<file path="src/rtl/cmd_master_pkg.sv">
// Frame constants and FSM encoding shared by both ends of the UART register-access link.
package cmd_master_pkg;

   localparam int          CMD_WE_BIT   = 7;
   localparam logic [2:0]  WR_BYTES     = 3'd5;
   localparam logic [2:0]  RD_CMD_BYTES = 3'd1;
   localparam logic [2:0]  RD_BYTES     = 3'd4;
   localparam logic [31:0] TIMEOUT_RDAT = 32'hFFFF_FFFF;

   typedef enum logic [2:0] {
      ST_IDLE,
      ST_TX_SEND,
      ST_TX_ARM,
      ST_TX_WAIT,
      ST_RX_WAIT,
      ST_DONE
   } cmd_state_t;

   function automatic logic [7:0] cmd_byte(input logic we, input logic [6:0] addr);
      logic [7:0] b;
      b             = {1'b0, addr};
      b[CMD_WE_BIT] = we;
      return b;
   endfunction

endpackage

</file>
<file path="src/rtl/cmd_timeout.sv">
// Saturating inter-byte timeout counter for the read-response phase.
module cmd_timeout #(
   parameter int TIMEOUT_CYCLES = 120000,
   parameter int TO_W           = 17
) (
   input  logic clk,
   input  logic rst,
   input  logic clr,
   input  logic en,
   output logic expired
);

   localparam logic [TO_W-1:0] LAST = TO_W'(TIMEOUT_CYCLES - 1);

   logic [TO_W-1:0] cnt_reg;

   // Holds at LAST instead of wrapping so a stalled responder stays expired.
   always_ff @(posedge clk) begin
      if (!rst || clr) begin
         cnt_reg <= '0;
      end else if (en && cnt_reg != LAST) begin
         cnt_reg <= cnt_reg + TO_W'(1);
      end
   end

   assign expired = (cnt_reg == LAST);

endmodule

</file>
<file path="src/rtl/cmd_master.sv">
// Initiator of the UART register-access protocol: serialises a request into a command
// frame and gathers the 4-byte read response, with an inter-byte timeout.
module cmd_master
   import cmd_master_pkg::*;
#(
   parameter int TIMEOUT_CYCLES = 120000,
   parameter int TO_W           = 17
) (
   input  logic        clk,
   input  logic        rst,
   input  logic        req_valid,
   output logic        req_ready,
   input  logic        req_we,
   input  logic [6:0]  req_addr,
   input  logic [31:0] req_wdat,
   output logic        rsp_valid,
   output logic [31:0] rsp_rdat,
   output logic        rsp_timeout,
   output logic [7:0]  txData,
   output logic        txSend,
   input  logic        txBusy,
   input  logic [7:0]  rxData,
   input  logic        rxValid,
   output logic        rxack
);

   cmd_state_t  state_reg;
   logic [39:0] shreg_reg;
   logic [2:0]  tx_cnt_reg;
   logic [2:0]  rx_cnt_reg;
   logic        we_reg;
   logic [31:0] rdat_sh_reg;
   logic        run_reg;
   logic        to_expired;

   cmd_timeout #(
      .TIMEOUT_CYCLES(TIMEOUT_CYCLES),
      .TO_W          (TO_W)
   ) u_timeout (
      .clk    (clk),
      .rst    (rst),
      .clr    ((state_reg != ST_RX_WAIT) || rxValid),
      .en     (state_reg == ST_RX_WAIT),
      .expired(to_expired)
   );

   // Every presented byte is popped in the cycle it is seen; only RX_WAIT keeps it.
   assign rxack = rxValid & run_reg;

   always_ff @(posedge clk) begin
      if (!rst) begin
         state_reg   <= ST_IDLE;
         shreg_reg   <= '0;
         tx_cnt_reg  <= '0;
         rx_cnt_reg  <= '0;
         we_reg      <= 1'b0;
         rdat_sh_reg <= '0;
         run_reg     <= 1'b0;
         req_ready   <= 1'b0;
         rsp_valid   <= 1'b0;
         rsp_rdat    <= '0;
         rsp_timeout <= 1'b0;
         txData      <= '0;
         txSend      <= 1'b0;
      end else begin
         run_reg     <= 1'b1;
         txSend      <= 1'b0;
         rsp_valid   <= 1'b0;
         rsp_timeout <= 1'b0;
         case (state_reg)
            ST_IDLE: begin
               req_ready <= 1'b1;
               if (req_valid && req_ready) begin
                  shreg_reg  <= {cmd_byte(req_we, req_addr), req_wdat};
                  we_reg     <= req_we;
                  tx_cnt_reg <= req_we ? WR_BYTES : RD_CMD_BYTES;
                  req_ready  <= 1'b0;
                  state_reg  <= ST_TX_SEND;
               end
            end
            ST_TX_SEND: begin
               if (!txBusy) begin
                  txData     <= shreg_reg[39:32];
                  txSend     <= 1'b1;
                  shreg_reg  <= {shreg_reg[31:0], 8'h00};
                  tx_cnt_reg <= tx_cnt_reg - 3'd1;
                  state_reg  <= ST_TX_ARM;
               end
            end
            ST_TX_ARM: begin
               state_reg <= ST_TX_WAIT;
            end
            ST_TX_WAIT: begin
               if (!txBusy) begin
                  if (tx_cnt_reg != 3'd0) begin
                     state_reg <= ST_TX_SEND;
                  end else if (we_reg) begin
                     rsp_valid <= 1'b1;
                     state_reg <= ST_DONE;
                  end else begin
                     rx_cnt_reg <= RD_BYTES;
                     state_reg  <= ST_RX_WAIT;
                  end
               end
            end
            ST_RX_WAIT: begin
               if (rxValid) begin
                  rdat_sh_reg <= {rdat_sh_reg[23:0], rxData};
                  rx_cnt_reg  <= rx_cnt_reg - 3'd1;
                  if (rx_cnt_reg == 3'd1) begin
                     rsp_rdat  <= {rdat_sh_reg[23:0], rxData};
                     rsp_valid <= 1'b1;
                     state_reg <= ST_DONE;
                  end
               end else if (to_expired) begin
                  rsp_rdat    <= TIMEOUT_RDAT;
                  rsp_timeout <= 1'b1;
                  rsp_valid   <= 1'b1;
                  state_reg   <= ST_DONE;
               end
            end
            ST_DONE: begin
               // rsp_valid is high during this state; readiness follows one cycle later.
               req_ready <= 1'b1;
               state_reg <= ST_IDLE;
            end
            default: begin
               state_reg <= ST_IDLE;
            end
         endcase
      end
   end

endmodule

</file>
<file path="config.mk">
export PLATFORM = asap7
export DESIGN_NAME = cmd_master
export DESIGN_NICKNAME = d
export VERILOG_FILES = /design/src/rtl/cmd_master_pkg.sv /design/src/rtl/cmd_timeout.sv /design/src/rtl/cmd_master.sv
export SDC_FILE = /design/constraint.sdc
export NUM_CORES = 1
export LEC_CHECK = 0
export ABC_AREA = 1
export CORE_MARGIN = 3
export CORE_UTILIZATION = 63
export CORNER = BC
export CTS_CLUSTER_SIZE = 10
export DETAILED_ROUTE_END_ITERATION = 16
export DONT_BUFFER_PORTS = 1
export PLACE_DENSITY = 0.78
export SYNTH_ARGS = -nofsm -noshare
export SYNTH_HDL_FRONTEND = slang
export SYNTH_SLANG_ARGS = --single-unit
</file>
<file path="constraint.sdc">
# times in ps, capacitances in fF
create_clock -name clk -period 280 [get_ports clk]
set_clock_uncertainty 5 [all_clocks]
set_input_delay 28 -clock clk [delete_from_list [all_inputs] [get_ports clk]]
set_output_delay 28 -clock clk [all_outputs]
set_load 0.5 [all_outputs]
</file>
# Yosys cells after proc, flatten, opt, wreduce, memory -nomap -nowiden
# Cells that the tools add are included.
# totals
regBits	136
elab_cells	94
in_bits	53
# op_classes
bitwise	4
reduce_logical	20
n_eq_ne	18
n_mux	35
addsub	3
# op_table
operator	count
$mux 32	3
$mux 40	2
$pmux 40 s2	1
$mux 3	14
$add 17x1->17 const B	1
$eq 17x17->1 const B	1
$ne 17x17->1 const B	1
$pmux 3 s5	1
$ne 2x2->1 const B	6
$pmux 3 s2	2
$mux 1	10
$reduce_and 5->1	2
$ne 3x3->1 const B	3
$reduce_and 2->1	4
$reduce_bool 2->1	4
$eq 3x1->1 const B	2
$eq 3x2->1 const B	2
$eq 3x3->1 const B	2
$reduce_and 3->1	2
$sub 3x1->3 const B	2
$pmux 1 s2	2
$logic_not 3->1	1
$not 1->1	3
$reduce_bool 3->1	1
other kinds (6)	8

# Logic depth before layout (Yosys ltp)
# Gate-level depths: netlist of the first run.
# depth
word_depth	4
depth_mapped	11
mapped_depth_nobuf	9

# Hierarchy
# Synthesis of the first run repeated with hierarchy kept, for this count alone.
# hier_totals
cells_unflattened	833
hier_area_um2	105.472
# modules_own_cells
module	cells_per_inst	instances	area_per_inst_um2
cmd_master	691	1	88.107
cmd_timeout	142	1	17.365

# Worst setup path after synthesis of the first run
# Ideal clock, no wire load.
# synth_path
kind	register to register
startpoint	register u_timeout.cnt_reg[0]
endpoint	register rsp_rdat[11]
path_stages_with_launch	12
setup_ps	12.4
setup_slack_ps	67.4
n_path_buf	2
arrival_ps	195.3
path_cell_list	DFFHQNx1 NOR2x2 NAND2x2 INVx4 NAND2x2 NOR2x2 AOI21x1 BUFx6f NOR2x2 INVx6 BUFx12f AOI22x1
# synth_between
elab_chain_cells	3
# synth_lines
element	line	rtl
start, declared	cmd_timeout.sv:15	logic [TO_W-1:0] cnt_reg;
start signal, assigned	cmd_timeout.sv:22	cnt_reg <= cnt_reg + TO_W'(1);
$eq 17x17->1	cmd_timeout.sv:26	assign expired = (cnt_reg == LAST);
$reduce_bool 2->1 (no source line)	--	
$reduce_and 3->1 (no source line)	--	
end signal, assigned	cmd_master.sv:111	rsp_rdat <= {rdat_sh_reg[23:0], rxData};
end, declared	cmd_master.sv:17	output logic [31:0] rsp_rdat,
# Every way passes these cells.
# A chain may end at the register's enable or synchronous reset.

# Worst setup path in the final report of the first run
# layout_path
startpoint	register state_reg[2]
endpoint	register shreg_reg[1]
# layout_between
elab_chain_cells	3
word_cells_on_any_way	7
classes_between	eq/ne: 3; mux: 1; reduce/logical: 3
# layout_lines
element	line	rtl
start, declared	cmd_master.sv:27	cmd_state_t state_reg;
start signal, assigned	cmd_master.sv:52	state_reg <= ST_IDLE;
start signal, assigned	cmd_master.sv:78	state_reg <= ST_TX_SEND;
start signal, assigned	cmd_master.sv:87	state_reg <= ST_TX_ARM;
$eq 3x1->1 or $logic_not 3->1 (tied branches)	cmd_master.sv:70	case (state_reg)
$ne 2x2->1 (no source line) or $reduce_bool 2->1 (tied branches)	--	
$reduce_and 3->1 (no source line)	--	
end signal, assigned	cmd_master.sv:74	shreg_reg <= {cmd_byte(req_we, req_addr), req_wdat};
end signal, assigned	cmd_master.sv:85	shreg_reg <= {shreg_reg[31:0], 8'h00};
end, declared	cmd_master.sv:28	logic [39:0] shreg_reg;
# Parallel ways exist; a longest one is shown, timed or not.

==> impl_metrics.py, run 1 <==
metrics = {
    "setup_path": {
        "timing.critical_path.mode_cell": "BUFx2",
        "cp.arrival_ps": 346,
        "cp-endpoint": "shreg_reg[1]",
        "end_kind": "flop",
        "worstSetupStartpointType": "flop",
        "critPathKind": "reg2reg",
        "crit_start": "state_reg[2]",
        "cpPeakStageDelay_ps": 43,
        "path_max_fanout": 71,
        "regToRegSetupSlack_ps": -13,
        "path_cells": "INVx1 > OR3x2 > NOR2x1 > NOR2x2 > BUFx6f > AO22x1 > BUFx2 > AND2x2 > BUFx2",
        "cp_slowest_cell": "AO22x1",
        "ff2ff_path_depth": 9,
        "r2r-end": "shreg_reg[1]",
        "r2r-start": "state_reg[2]",
        "crit_required_ps": 333,
    },
    "global_routing": {
        "grt_use_total_pct": 6.885,
        "grt_max_degree": 81,
        "m2_usage_pct": 13.09,
        "grt_overflow": 0,
        "use_m3_pct": 13.14,
        "grt_pass1_vias": 6103,
        "busiest_layer": "M3",
        "m4_usage_pct": 4.339,
        "grt_pass1_wl_um": 2916,
    },
    "layout": {
        "diodes": 0,
        "fin_util_pct": 75.89,
        "fillers": 638,
        "synthToLayoutAreaGrowth_pct": 15.41,
        "largest_register_ffs": 40,
        "instances_no_fill": 905,
        "drive_gt1_share_pct": 34.43,
        "fin_nets": 859,
    },
    "status": {
        "violations": "setup timing",
        "status": "finished with violations",
    },
    "clocking": {
        "cts_buffers": 17,
        "clock-sinks": 136,
        "cts-htree-levels": 4,
        "cts_tree": "done",
        "clk_latency_ps": 63,
        "ctsResizeCount": 0,
        "root_buffer": "BUFx4",
        "clkTransAtPathRegs_ps": 12,
        "clock_path_buffers": 2,
    },
    "sta": {
        "relSlewSlack_pct": 26.88,
        "finalSetupViolCount": 8,
        "final_max_slew_viol_count": 0,
        "fin_setup_tns_ps": -82.99,
        "max_freq_mhz": 3408,
        "whs_ps": 4.360,
        "worst_pin_slew_ps": 234.0,
        "period_share_pct": 104.8,
        "finalWorstSetupSlack_ps": -13.43,
        "post-route-min-period_ps": 293.4,
        "report.final.hold_viol_count": 0,
        "rsz0062_at_grt": "yes",
    },
    "synthesis": {
        "syn-num-nets": 757,
        "synth_area_sq_um": 91.52,
        "synth_warnings": 1,
        "ys_top_cells_by_count": "DFFHQNx1, INVx1, NAND2x1",
        "ys_seq_area_share_pct": 43.33,
        "avgSynthCellArea_sq_um": 0.1300,
        "synth_largest_type_area_fraction_pct": 43.33,
        "synth_ff_type": "DFFHQNx1",
        "async_flop_share_pct": 0,
        "yosys.area.top_type": "DFFHQNx1",
        "synth.distinct_cells": 32,
        "synth.top_cells.by_area": "DFFHQNx1, NAND2x1, OA211x2",
        "ys_seq_elements": 136,
        "synth_most_common_cell": "DFFHQNx1",
        "synth_cells": 704,
    },
    "placement": {
        "dp_cells": 756,
        "io_buffers": 0,
        "hpwl_um": 1251,
        "dp_slack_ps": 47.98,
        "routabilityCongestion": 0.5500,
    },
    "route": {
        "drt_wl_total_um": 1848,
        "drc": 0,
        "ant_nets": 0,
        "drt_iter0_markers": 163,
        "dr.pass1.iters": 4,
        "dr_total_vias": 6318,
        "vias_per_cell": 6.981,
        "wl_per_cell_um": 2.042,
    },
    "die": {
        "num_rows": 43,
        "dieArea_sq_um": 325.9,
        "core-area_sq_um": 139.2,
        "fp.dieW_um": 18.05,
        "die_h_um": 18.05,
        "io_pins": 98,
        "start_util_pct": 65.76,
    },
    "worst_hold_path": {
        "holdPathStages": 5,
        "hp-class": "in2reg",
    },
    "flow_run": {
        "maxCapViolCount": 0,
    },
    "pwr": {
        "vdd_drop_max_mv": 6.948,
        "p_per_area_nw_per_um2": 19420,
        "cellLeakagePower_nw": 63.05,
    },
}
-- worst max-delay path: cells and delay by family, from the launching register on --
family          cells  cell delay (ps)
compound gates      1               43
flops               1               39
simple gates        4               85
buf+inv             4               71
-- per-layer routing --
layer	part of all wire, %	wire (um)
M7	0	0
M6	0	0
M5	6.9	128
M4	13	246
M3	46	853
M2	34	620
-- report_power, final --
part           switching (mW)  internal [mW]  total, mW
sequential             0.0439          0.829      0.873
clock                   0.328          0.460      0.788
combinational           0.194          0.196      0.390
total                   0.566           1.48       2.05
-- final cells by class --
class                           instances  area (sq um)  share of cell area (%)
Timing Repair Buffer                  125         9.287                   8.793
Clock inverter                          9         1.560                   1.477
Multi-Input combinational cell        418         43.24                   40.94
Clock buffer                           23         4.418                   4.183
Inverter                              108         4.943                   4.680
Sequential cell                       136         39.66                   37.55
Tap cell                               86         2.508                   2.374
-- cells by family (layout without fill, tap and decap cells) --
group,after synthesis,count (layout),share of synthesized area [%]
AOI/OAI and AO/OA,218,218,26.22
xor gates and xnor gates,4,4,0.7010
buffers and inverters,150,265,9.495
DFF,136,136,43.33
and+or+nand+nor,196,196,20.25
-- worst min path at each step --
stage | start | endpoint | slack (ps)
2_1_floorplan | rst | run_reg | 14
3_3_place_gp | rst | run_reg | 20
3_5_place_dp | rst | run_reg | 20
4_1_cts | rxData[1] | rdat_sh_reg[1] | 0.3
5_1_grt | rxData[0] | rdat_sh_reg[0] | 2
6_report | rxData[7] | rdat_sh_reg[7] | 4
-- metrics by stage --
step | total power [mW] | instance area (sq um)
floorplan | 1.191 | 91.52
global placement | 1.196 | 91.11
detailed placement | 1.201 | 91.11
CTS | 2.047 | 105.6
global route | 2.097 | 105.6
finish | 2.051 | 105.6
-- placed cells by master, fill, tap and decap left out, types with 2 or more instances in the layout --
master	n
AND4x1	3
INVx1	99
INVx2	7
AOI22x1	18
BUFx2	119
OAI21x1	15
CKINVDCx5p33	2
BUFx10	16
XOR2x2	4
BUFx4f	2
OA21x2	26
BUFx3	7
NOR2x2	8
NAND3x1	2
AND3x1	20
NAND2x2	6
DFFHQNx1	136
OR4x1	7
AO21x1	61
AO22x1	8
AOI21x1	42
INVx6	4
INVx3	3
OA211x2	47
NAND2x1	66
NOR2x1	57
AND2x2	22
-- timing repair --
action | in CTS | in global routing
endpoints found under the hold margin | 90 | 0
endpoints found under the setup margin | 0 | 2
hold buffers | 117 | 0
setup buffers | 0 | 0
Power figures use the tool's default switching activity.
==> run 2, diff against run 1 <==
--- a/config.mk
+++ b/config.mk
@@ -6,9 +6,10 @@
 export NUM_CORES = 1
 export LEC_CHECK = 0
 export ABC_AREA = 1
-export CORE_MARGIN = 3
+export CORE_MARGIN = 2.5
 export CORE_UTILIZATION = 63
 export CORNER = BC
+export CTS_BUF_LIST = BUFx8_ASAP7_75t_R BUFx16f_ASAP7_75t_R
 export CTS_CLUSTER_SIZE = 10
 export DETAILED_ROUTE_END_ITERATION = 16
 export DONT_BUFFER_PORTS = 1
==> run 2 against run 1 <==
Net effect:
- the run now ends clean
- critical path depth down 2
- sequential power about the same
- hold slack worse by 3.3 ps
- final cell count down 2.5%
- non-clock buffer count down 21
- via count down 2.7%
- combinational power down 2%
- cell area about the same
- die area down 11%
- sequential share of layout area about the same
- flip-flop and latch count unchanged
==> impl_metrics.py, run 2 (synthesized netlist as in run 1, its figures left out) <==
metrics = {
    "pwr": {
        "p_per_area_nw_per_um2": 21590,
        "cellLeakagePower_nw": 63.92,
        "seq_power_share_pct": 38.4,
        "vdd_drop_max_mv": 9.163,
        "clock_power_share_pct": 44.9,
        "internal_power_mw": 1.692,
        "power_frac_comb_pct": 16.7,
        "p_sw_share_pct": 25.77,
        "p_sw_mw": 0.5874,
    },
    "global_routing": {
        "grt_use_total_pct": 7.474,
        "grt_pass1_wl_um": 2824,
        "grt_pass1_vias": 6021,
        "grt_max_degree": 80,
        "grt_overflow": 0,
    },
    "clocking": {
        "cts_buffers": 17,
        "clk_latency_ps": 60,
        "cts_setup_buffers": 0,
        "clock-sinks": 136,
        "clock_path_buffers": 2,
        "clkTransAtPathRegs_ps": 9,
        "cts_hold_buf": 90,
        "ctsResizeCount": 0,
        "cts-htree-levels": 4,
        "root_buffer": "BUFx8",
        "cts_tree": "done",
    },
    "setup_path": {
        "crit_required_ps": 321,
        "end_kind": "flop",
        "cp.arrival_ps": 301,
        "critPathKind": "reg2reg",
        "path_max_fanout": 64,
        "worstSetupStartpointType": "flop",
    },
    "die": {
        "start_util_pct": 65.76,
        "io_pins": 98,
        "core-area_sq_um": 139.2,
        "fp.dieW_um": 17.05,
        "num_rows": 43,
        "die_h_um": 17.05,
        "dieArea_sq_um": 290.8,
    },
    "sta": {
        "finalSetupViolCount": 0,
        "worst_pin_slew_ps": 223.3,
        "final_max_slew_viol_count": 0,
        "fin_setup_tns_ps": 0,
        "report.final.hold_viol_count": 0,
        "period_share_pct": 92.77,
        "rsz0062_at_grt": "no",
        "max_freq_mhz": 3850,
        "finalWorstSetupSlack_ps": 20.25,
        "relSlewSlack_pct": 30.22,
        "post-route-min-period_ps": 259.7,
    },
    "route": {
        "ant_nets": 0,
        "dr_total_vias": 6145,
        "wl_per_cell_um": 2.015,
        "drc": 0,
        "wl_m3_um": 840,
        "vias_per_cell": 6.967,
        "drt_iter0_markers": 178,
        "dr.pass1.iters": 4,
        "wl_m4_um": 201,
        "drt_wl_total_um": 1777,
        "m2Wirelength_um": 601,
    },
    "placement": {
        "routabilityCongestion": 0.5720,
        "place_area_sq_um": 91.31,
        "hpwl_um": 1214,
        "io_buffers": 0,
        "dp_slack_ps": 40.18,
        "dp_cells": 757,
    },
    "layout": {
        "largest_register_ffs": 40,
        "instances_no_fill": 882,
        "final_cell_mix": "DFFHQNx1, INVx1, BUFx2, NAND2x1, AO21x1",
        "diodes": 0,
        "final_common_cell": "DFFHQNx1",
        "drive_gt1_share_pct": 32.41,
        "fin_util_pct": 75.86,
        "fillers": 657,
        "fin_nets": 838,
        "design_area_sq_um": 105.6,
        "synthToLayoutAreaGrowth_pct": 15.37,
    },
    "status": {
        "status": "finished clean",
    },
    "flow_run": {
        "maxCapViolCount": 0,
    },
    "worst_hold_path": {
        "hp-class": "in2reg",
    },
}
-- run 2: cell types whose count changed in the layout (fill, tap and decap cells not counted), moves of 2 or more --
cell,before,now
BUFx8,0,2
BUFx2,119,95
BUFx10,16,0
BUFx6f,1,3
INVx5,0,2
BUFx16f,0,19
INVx2,7,9
BUFx4f,2,0
INVx6,4,1
-- run 2: worst max-delay path, stage by stage (launching register included) --
cell      delay (ps)
DFFHQNx1          48
INVx1             23
OR3x2             32
BUFx6f            22
NOR2x1            21
AO21x1            15
BUFx2             14
OA211x2           18
-- run 2: stage by stage --
step | hold WS (ps) | total power [mW]
finish | 1.059 | 2.280
floorplan | 13.80 | 1.191
global route | 0.4491 | 2.329
global placement | 19.27 | 1.199
detailed placement | 19.26 | 1.204
CTS | 0.1323 | 2.275
-- run 2: power by group through the flow --
stage | logic [mW] | registers (mW) | clock network (mW)
3_5_place_dp | 0.309 | 0.896 | 0
3_3_place_gp | 0.303 | 0.896 | 0
2_1_floorplan | 0.299 | 0.892 | 0
4_1_cts | 0.373 | 0.876 | 1.03
5_1_grt | 0.396 | 0.878 | 1.06
6_report | 0.381 | 0.876 | 1.02
-- run 2: area by class of cell --
cell class	instances	area (sq um)	share of cell area [%]
clock inverters	9	0.9040	0.8561
inverters	108	4.943	4.681
repair buffers	104	7.888	7.470
multi-input cells	418	43.24	40.96
clock buffers	21	6.444	6.103
flip-flops and latches	136	39.66	37.56
well taps	86	2.508	2.375
-- run 2: per-layer routing --
metal	up-vias	global-route usage, %	part of all wire (%)
M5	0	3.731	7.5
M4	97	4.419	11
M7	-	0	0
M2	3264	14.10	34
M6	0	0	0
M3	309	14.49	47
M1	2475	-	-
-- run 2: final timing paths --
path | start | end | slack [ps] | cells after the start
setup / recovery | state_reg[2] | shreg_reg[16] | 20 | 7
hold / removal | txBusy | rsp_valid | 1 | 4
setup reg to reg | state_reg[2] | shreg_reg[16] | 20 | 7
hold reg to reg | rsp_rdat[11] | rsp_rdat[11] | 31 | 1
==> run 3, diff against run 2 <==
--- a/config.mk
+++ b/config.mk
@@ -9,7 +9,7 @@
 export CORE_MARGIN = 2.5
 export CORE_UTILIZATION = 63
 export CORNER = BC
-export CTS_BUF_LIST = BUFx8_ASAP7_75t_R BUFx16f_ASAP7_75t_R
+export CTS_BUF_LIST = BUFx16f_ASAP7_75t_R
 export CTS_CLUSTER_SIZE = 10
 export DETAILED_ROUTE_END_ITERATION = 16
 export DONT_BUFFER_PORTS = 1
==> run 3 against run 2 <==
Net effect:
- wire length shrank 4.1%
- global-route usage shrank 0.28 points
- setup slack better by 16 ps
- clock-buffer cell count is 1 lower
- via count decreased by 4.8%
- critical path type unchanged
- largest cell class unchanged
==> impl_metrics.py, run 3 (synthesized netlist as in run 1, its figures left out) <==
metrics = {
    "status": {
        "status": "finished clean",
    },
    "setup_path": {
        "path_max_fanout": 30,
        "regToRegSetupSlack_ps": 37,
        "cp.arrival_ps": 272,
        "r2r-end": "shreg_reg[8]",
        "cp_slowest_cell": "DFFHQNx1",
        "cpPeakStageDelay_ps": 47,
        "crit_buf_inv": 2,
        "r2r-start": "state_reg[2]",
        "critPathKind": "reg2reg",
        "ff2ff_path_depth": 7,
        "end_kind": "flop",
        "path_cells": "INVx1 > OR3x2 > NOR2x1 > NOR2x2 > BUFx6f > NAND2x1 > OA211x2",
        "crit_required_ps": 309,
        "worstSetupStartpointType": "flop",
        "crit_family": "simple AND/OR/NAND/NOR gates",
    },
    "global_routing": {
        "grt_pass1_wl_um": 2702,
        "grt_use_total_pct": 7.190,
        "grt_pass1_vias": 5641,
        "grt_overflow": 0,
        "grt_max_degree": 65,
    },
    "pwr": {
        "p_sw_share_pct": 25.68,
        "p_sw_mw": 0.5716,
        "power_frac_comb_pct": 14.9,
        "clock_power_share_pct": 45.7,
        "vdd_drop_max_mv": 9.209,
        "seq_power_share_pct": 39.4,
        "cellLeakagePower_nw": 61.95,
        "internal_power_mw": 1.654,
        "p_per_area_nw_per_um2": 21750,
    },
    "route": {
        "dr_total_vias": 5848,
        "drc": 0,
        "wl_m4_um": 192,
        "drt_wl_total_um": 1705,
        "ant_nets": 0,
        "vias_per_cell": 6.987,
        "wl_m3_um": 793,
        "m2Wirelength_um": 607,
        "drt_iter0_markers": 166,
        "wl_per_cell_um": 2.037,
        "dr.pass1.iters": 4,
    },
    "placement": {
        "hpwl_um": 1214,
        "io_buffers": 0,
        "dp_slack_ps": 40.18,
        "routabilityCongestion": 0.5720,
    },
    "layout": {
        "synthToLayoutAreaGrowth_pct": 11.82,
        "fillers": 683,
        "final_common_cell": "DFFHQNx1",
        "diodes": 0,
        "final_cell_mix": "DFFHQNx1, INVx1, NAND2x1, AO21x1, NOR2x1",
        "fin_nets": 793,
        "largest_register_ffs": 40,
        "drive_gt1_share_pct": 28.36,
    },
    "die": {
        "io_pins": 98,
        "dieArea_sq_um": 290.8,
        "num_rows": 43,
        "fp.dieW_um": 17.05,
        "start_util_pct": 65.76,
        "die_h_um": 17.05,
        "core-area_sq_um": 139.2,
    },
    "sta": {
        "fin_setup_tns_ps": 0,
        "max_freq_mhz": 4108,
        "relSlewSlack_pct": 57.73,
        "report.final.hold_viol_count": 0,
        "worst_pin_slew_ps": 135.3,
        "finalWorstSetupSlack_ps": 36.59,
        "finalSetupViolCount": 0,
        "post-route-min-period_ps": 243.4,
        "rsz0062_at_grt": "no",
        "final_max_slew_viol_count": 0,
        "period_share_pct": 86.93,
    },
    "clocking": {
        "root_buffer": "BUFx16f",
        "cts_setup_buffers": 0,
        "clkTransAtPathRegs_ps": 9,
        "cts_buffers": 17,
        "cts-htree-levels": 4,
        "cts_tree": "done",
        "clock_path_buffers": 2,
        "clock-sinks": 136,
        "clk_latency_ps": 49,
    },
    "worst_hold_path": {
        "hold-path-endpoint": "rsp_rdat[0]",
        "min-delay-start": "rxData[0]",
        "holdPathStages": 3,
        "hp-class": "in2reg",
    },
    "flow_run": {
        "maxCapViolCount": 0,
    },
}
## run 3: cell count changes in the layout (fill, tap and decap cells not counted), sizes merged
| cell | delta |
|---|---|
| BUF | -46 |
| INV | +1 |
## run 3: power groups by stage
stage	logic (mW)	clock network, mW	registers (mW)
after global routing	0.346	1.05	0.878
after global placement	0.303	0	0.896
after detailed placement	0.309	0	0.896
after CTS	0.326	1.02	0.878
final	0.331	1.02	0.877
after floorplan	0.299	0	0.892
## run 3: per-stage QoR
step                instances  hold slack, ps  instance area, sq um  power [mW]  utilization (%)
floorplan                 704           13.80                 91.52       1.191                -
global placement          757           19.27                 91.31       1.199            65.61
detailed placement        757           19.26                 91.31       1.204            65.61
CTS                       826          0.1152                 101.5       2.225            72.95
global route              837         0.05420                 102.3       2.275            73.53
finish                    837           1.827                 102.3       2.226            73.53
## run 3: per-layer routing
| metal | GRT usage (%) | part of all wire, % | vias up |
|---|---|---|---|
| M1 | - | - | 2385 |
| M2 | 13.96 | 36 | 3089 |
| M3 | 13.50 | 47 | 286 |
| M4 | 4.514 | 11 | 82 |
| M5 | 3.450 | 6.5 | 4 |
| M6 | 0 | 0 | 2 |
| M7 | 0 | 0 | - |
## run 3: worst max path at each step
stage	endpoint	from	depth (start not counted)
3_5_place_dp	shreg_reg[16]	state_reg[2]	7
3_3_place_gp	shreg_reg[18]	state_reg[2]	7
5_1_grt	shreg_reg[19]	state_reg[2]	7
6_report	shreg_reg[8]	state_reg[2]	7
4_1_cts	shreg_reg[16]	state_reg[2]	7
2_1_floorplan	rsp_rdat[11]	u_timeout.cnt_reg[0]	11
## run 3: cell type report
type                    count  area, sq um  share of cell area (%)
inverters                 108        4.943                   4.830
well taps                  86        2.508                   2.450
flip-flops and latches    136        39.66                   38.75
repair buffers             59        4.607                   4.502
multi-input cells         418        43.24                   42.26
clock inverters            10       0.9623                  0.9403
clock buffers              20        6.415                   6.269
## run 3: timing repair
item | in CTS | in global routing
hold buffers | 39 | 11
resized for setup | 0 | 0
endpoints found under the hold margin | 56 | 12
## run 3: worst register-to-register path, stage delays in order (launching register included)
cell and delay (ps):
DFFHQNx1 47, INVx1 23, OR3x2 32, NOR2x1 15
NOR2x2 35, BUFx6f 39, NAND2x1 16, OA211x2 20
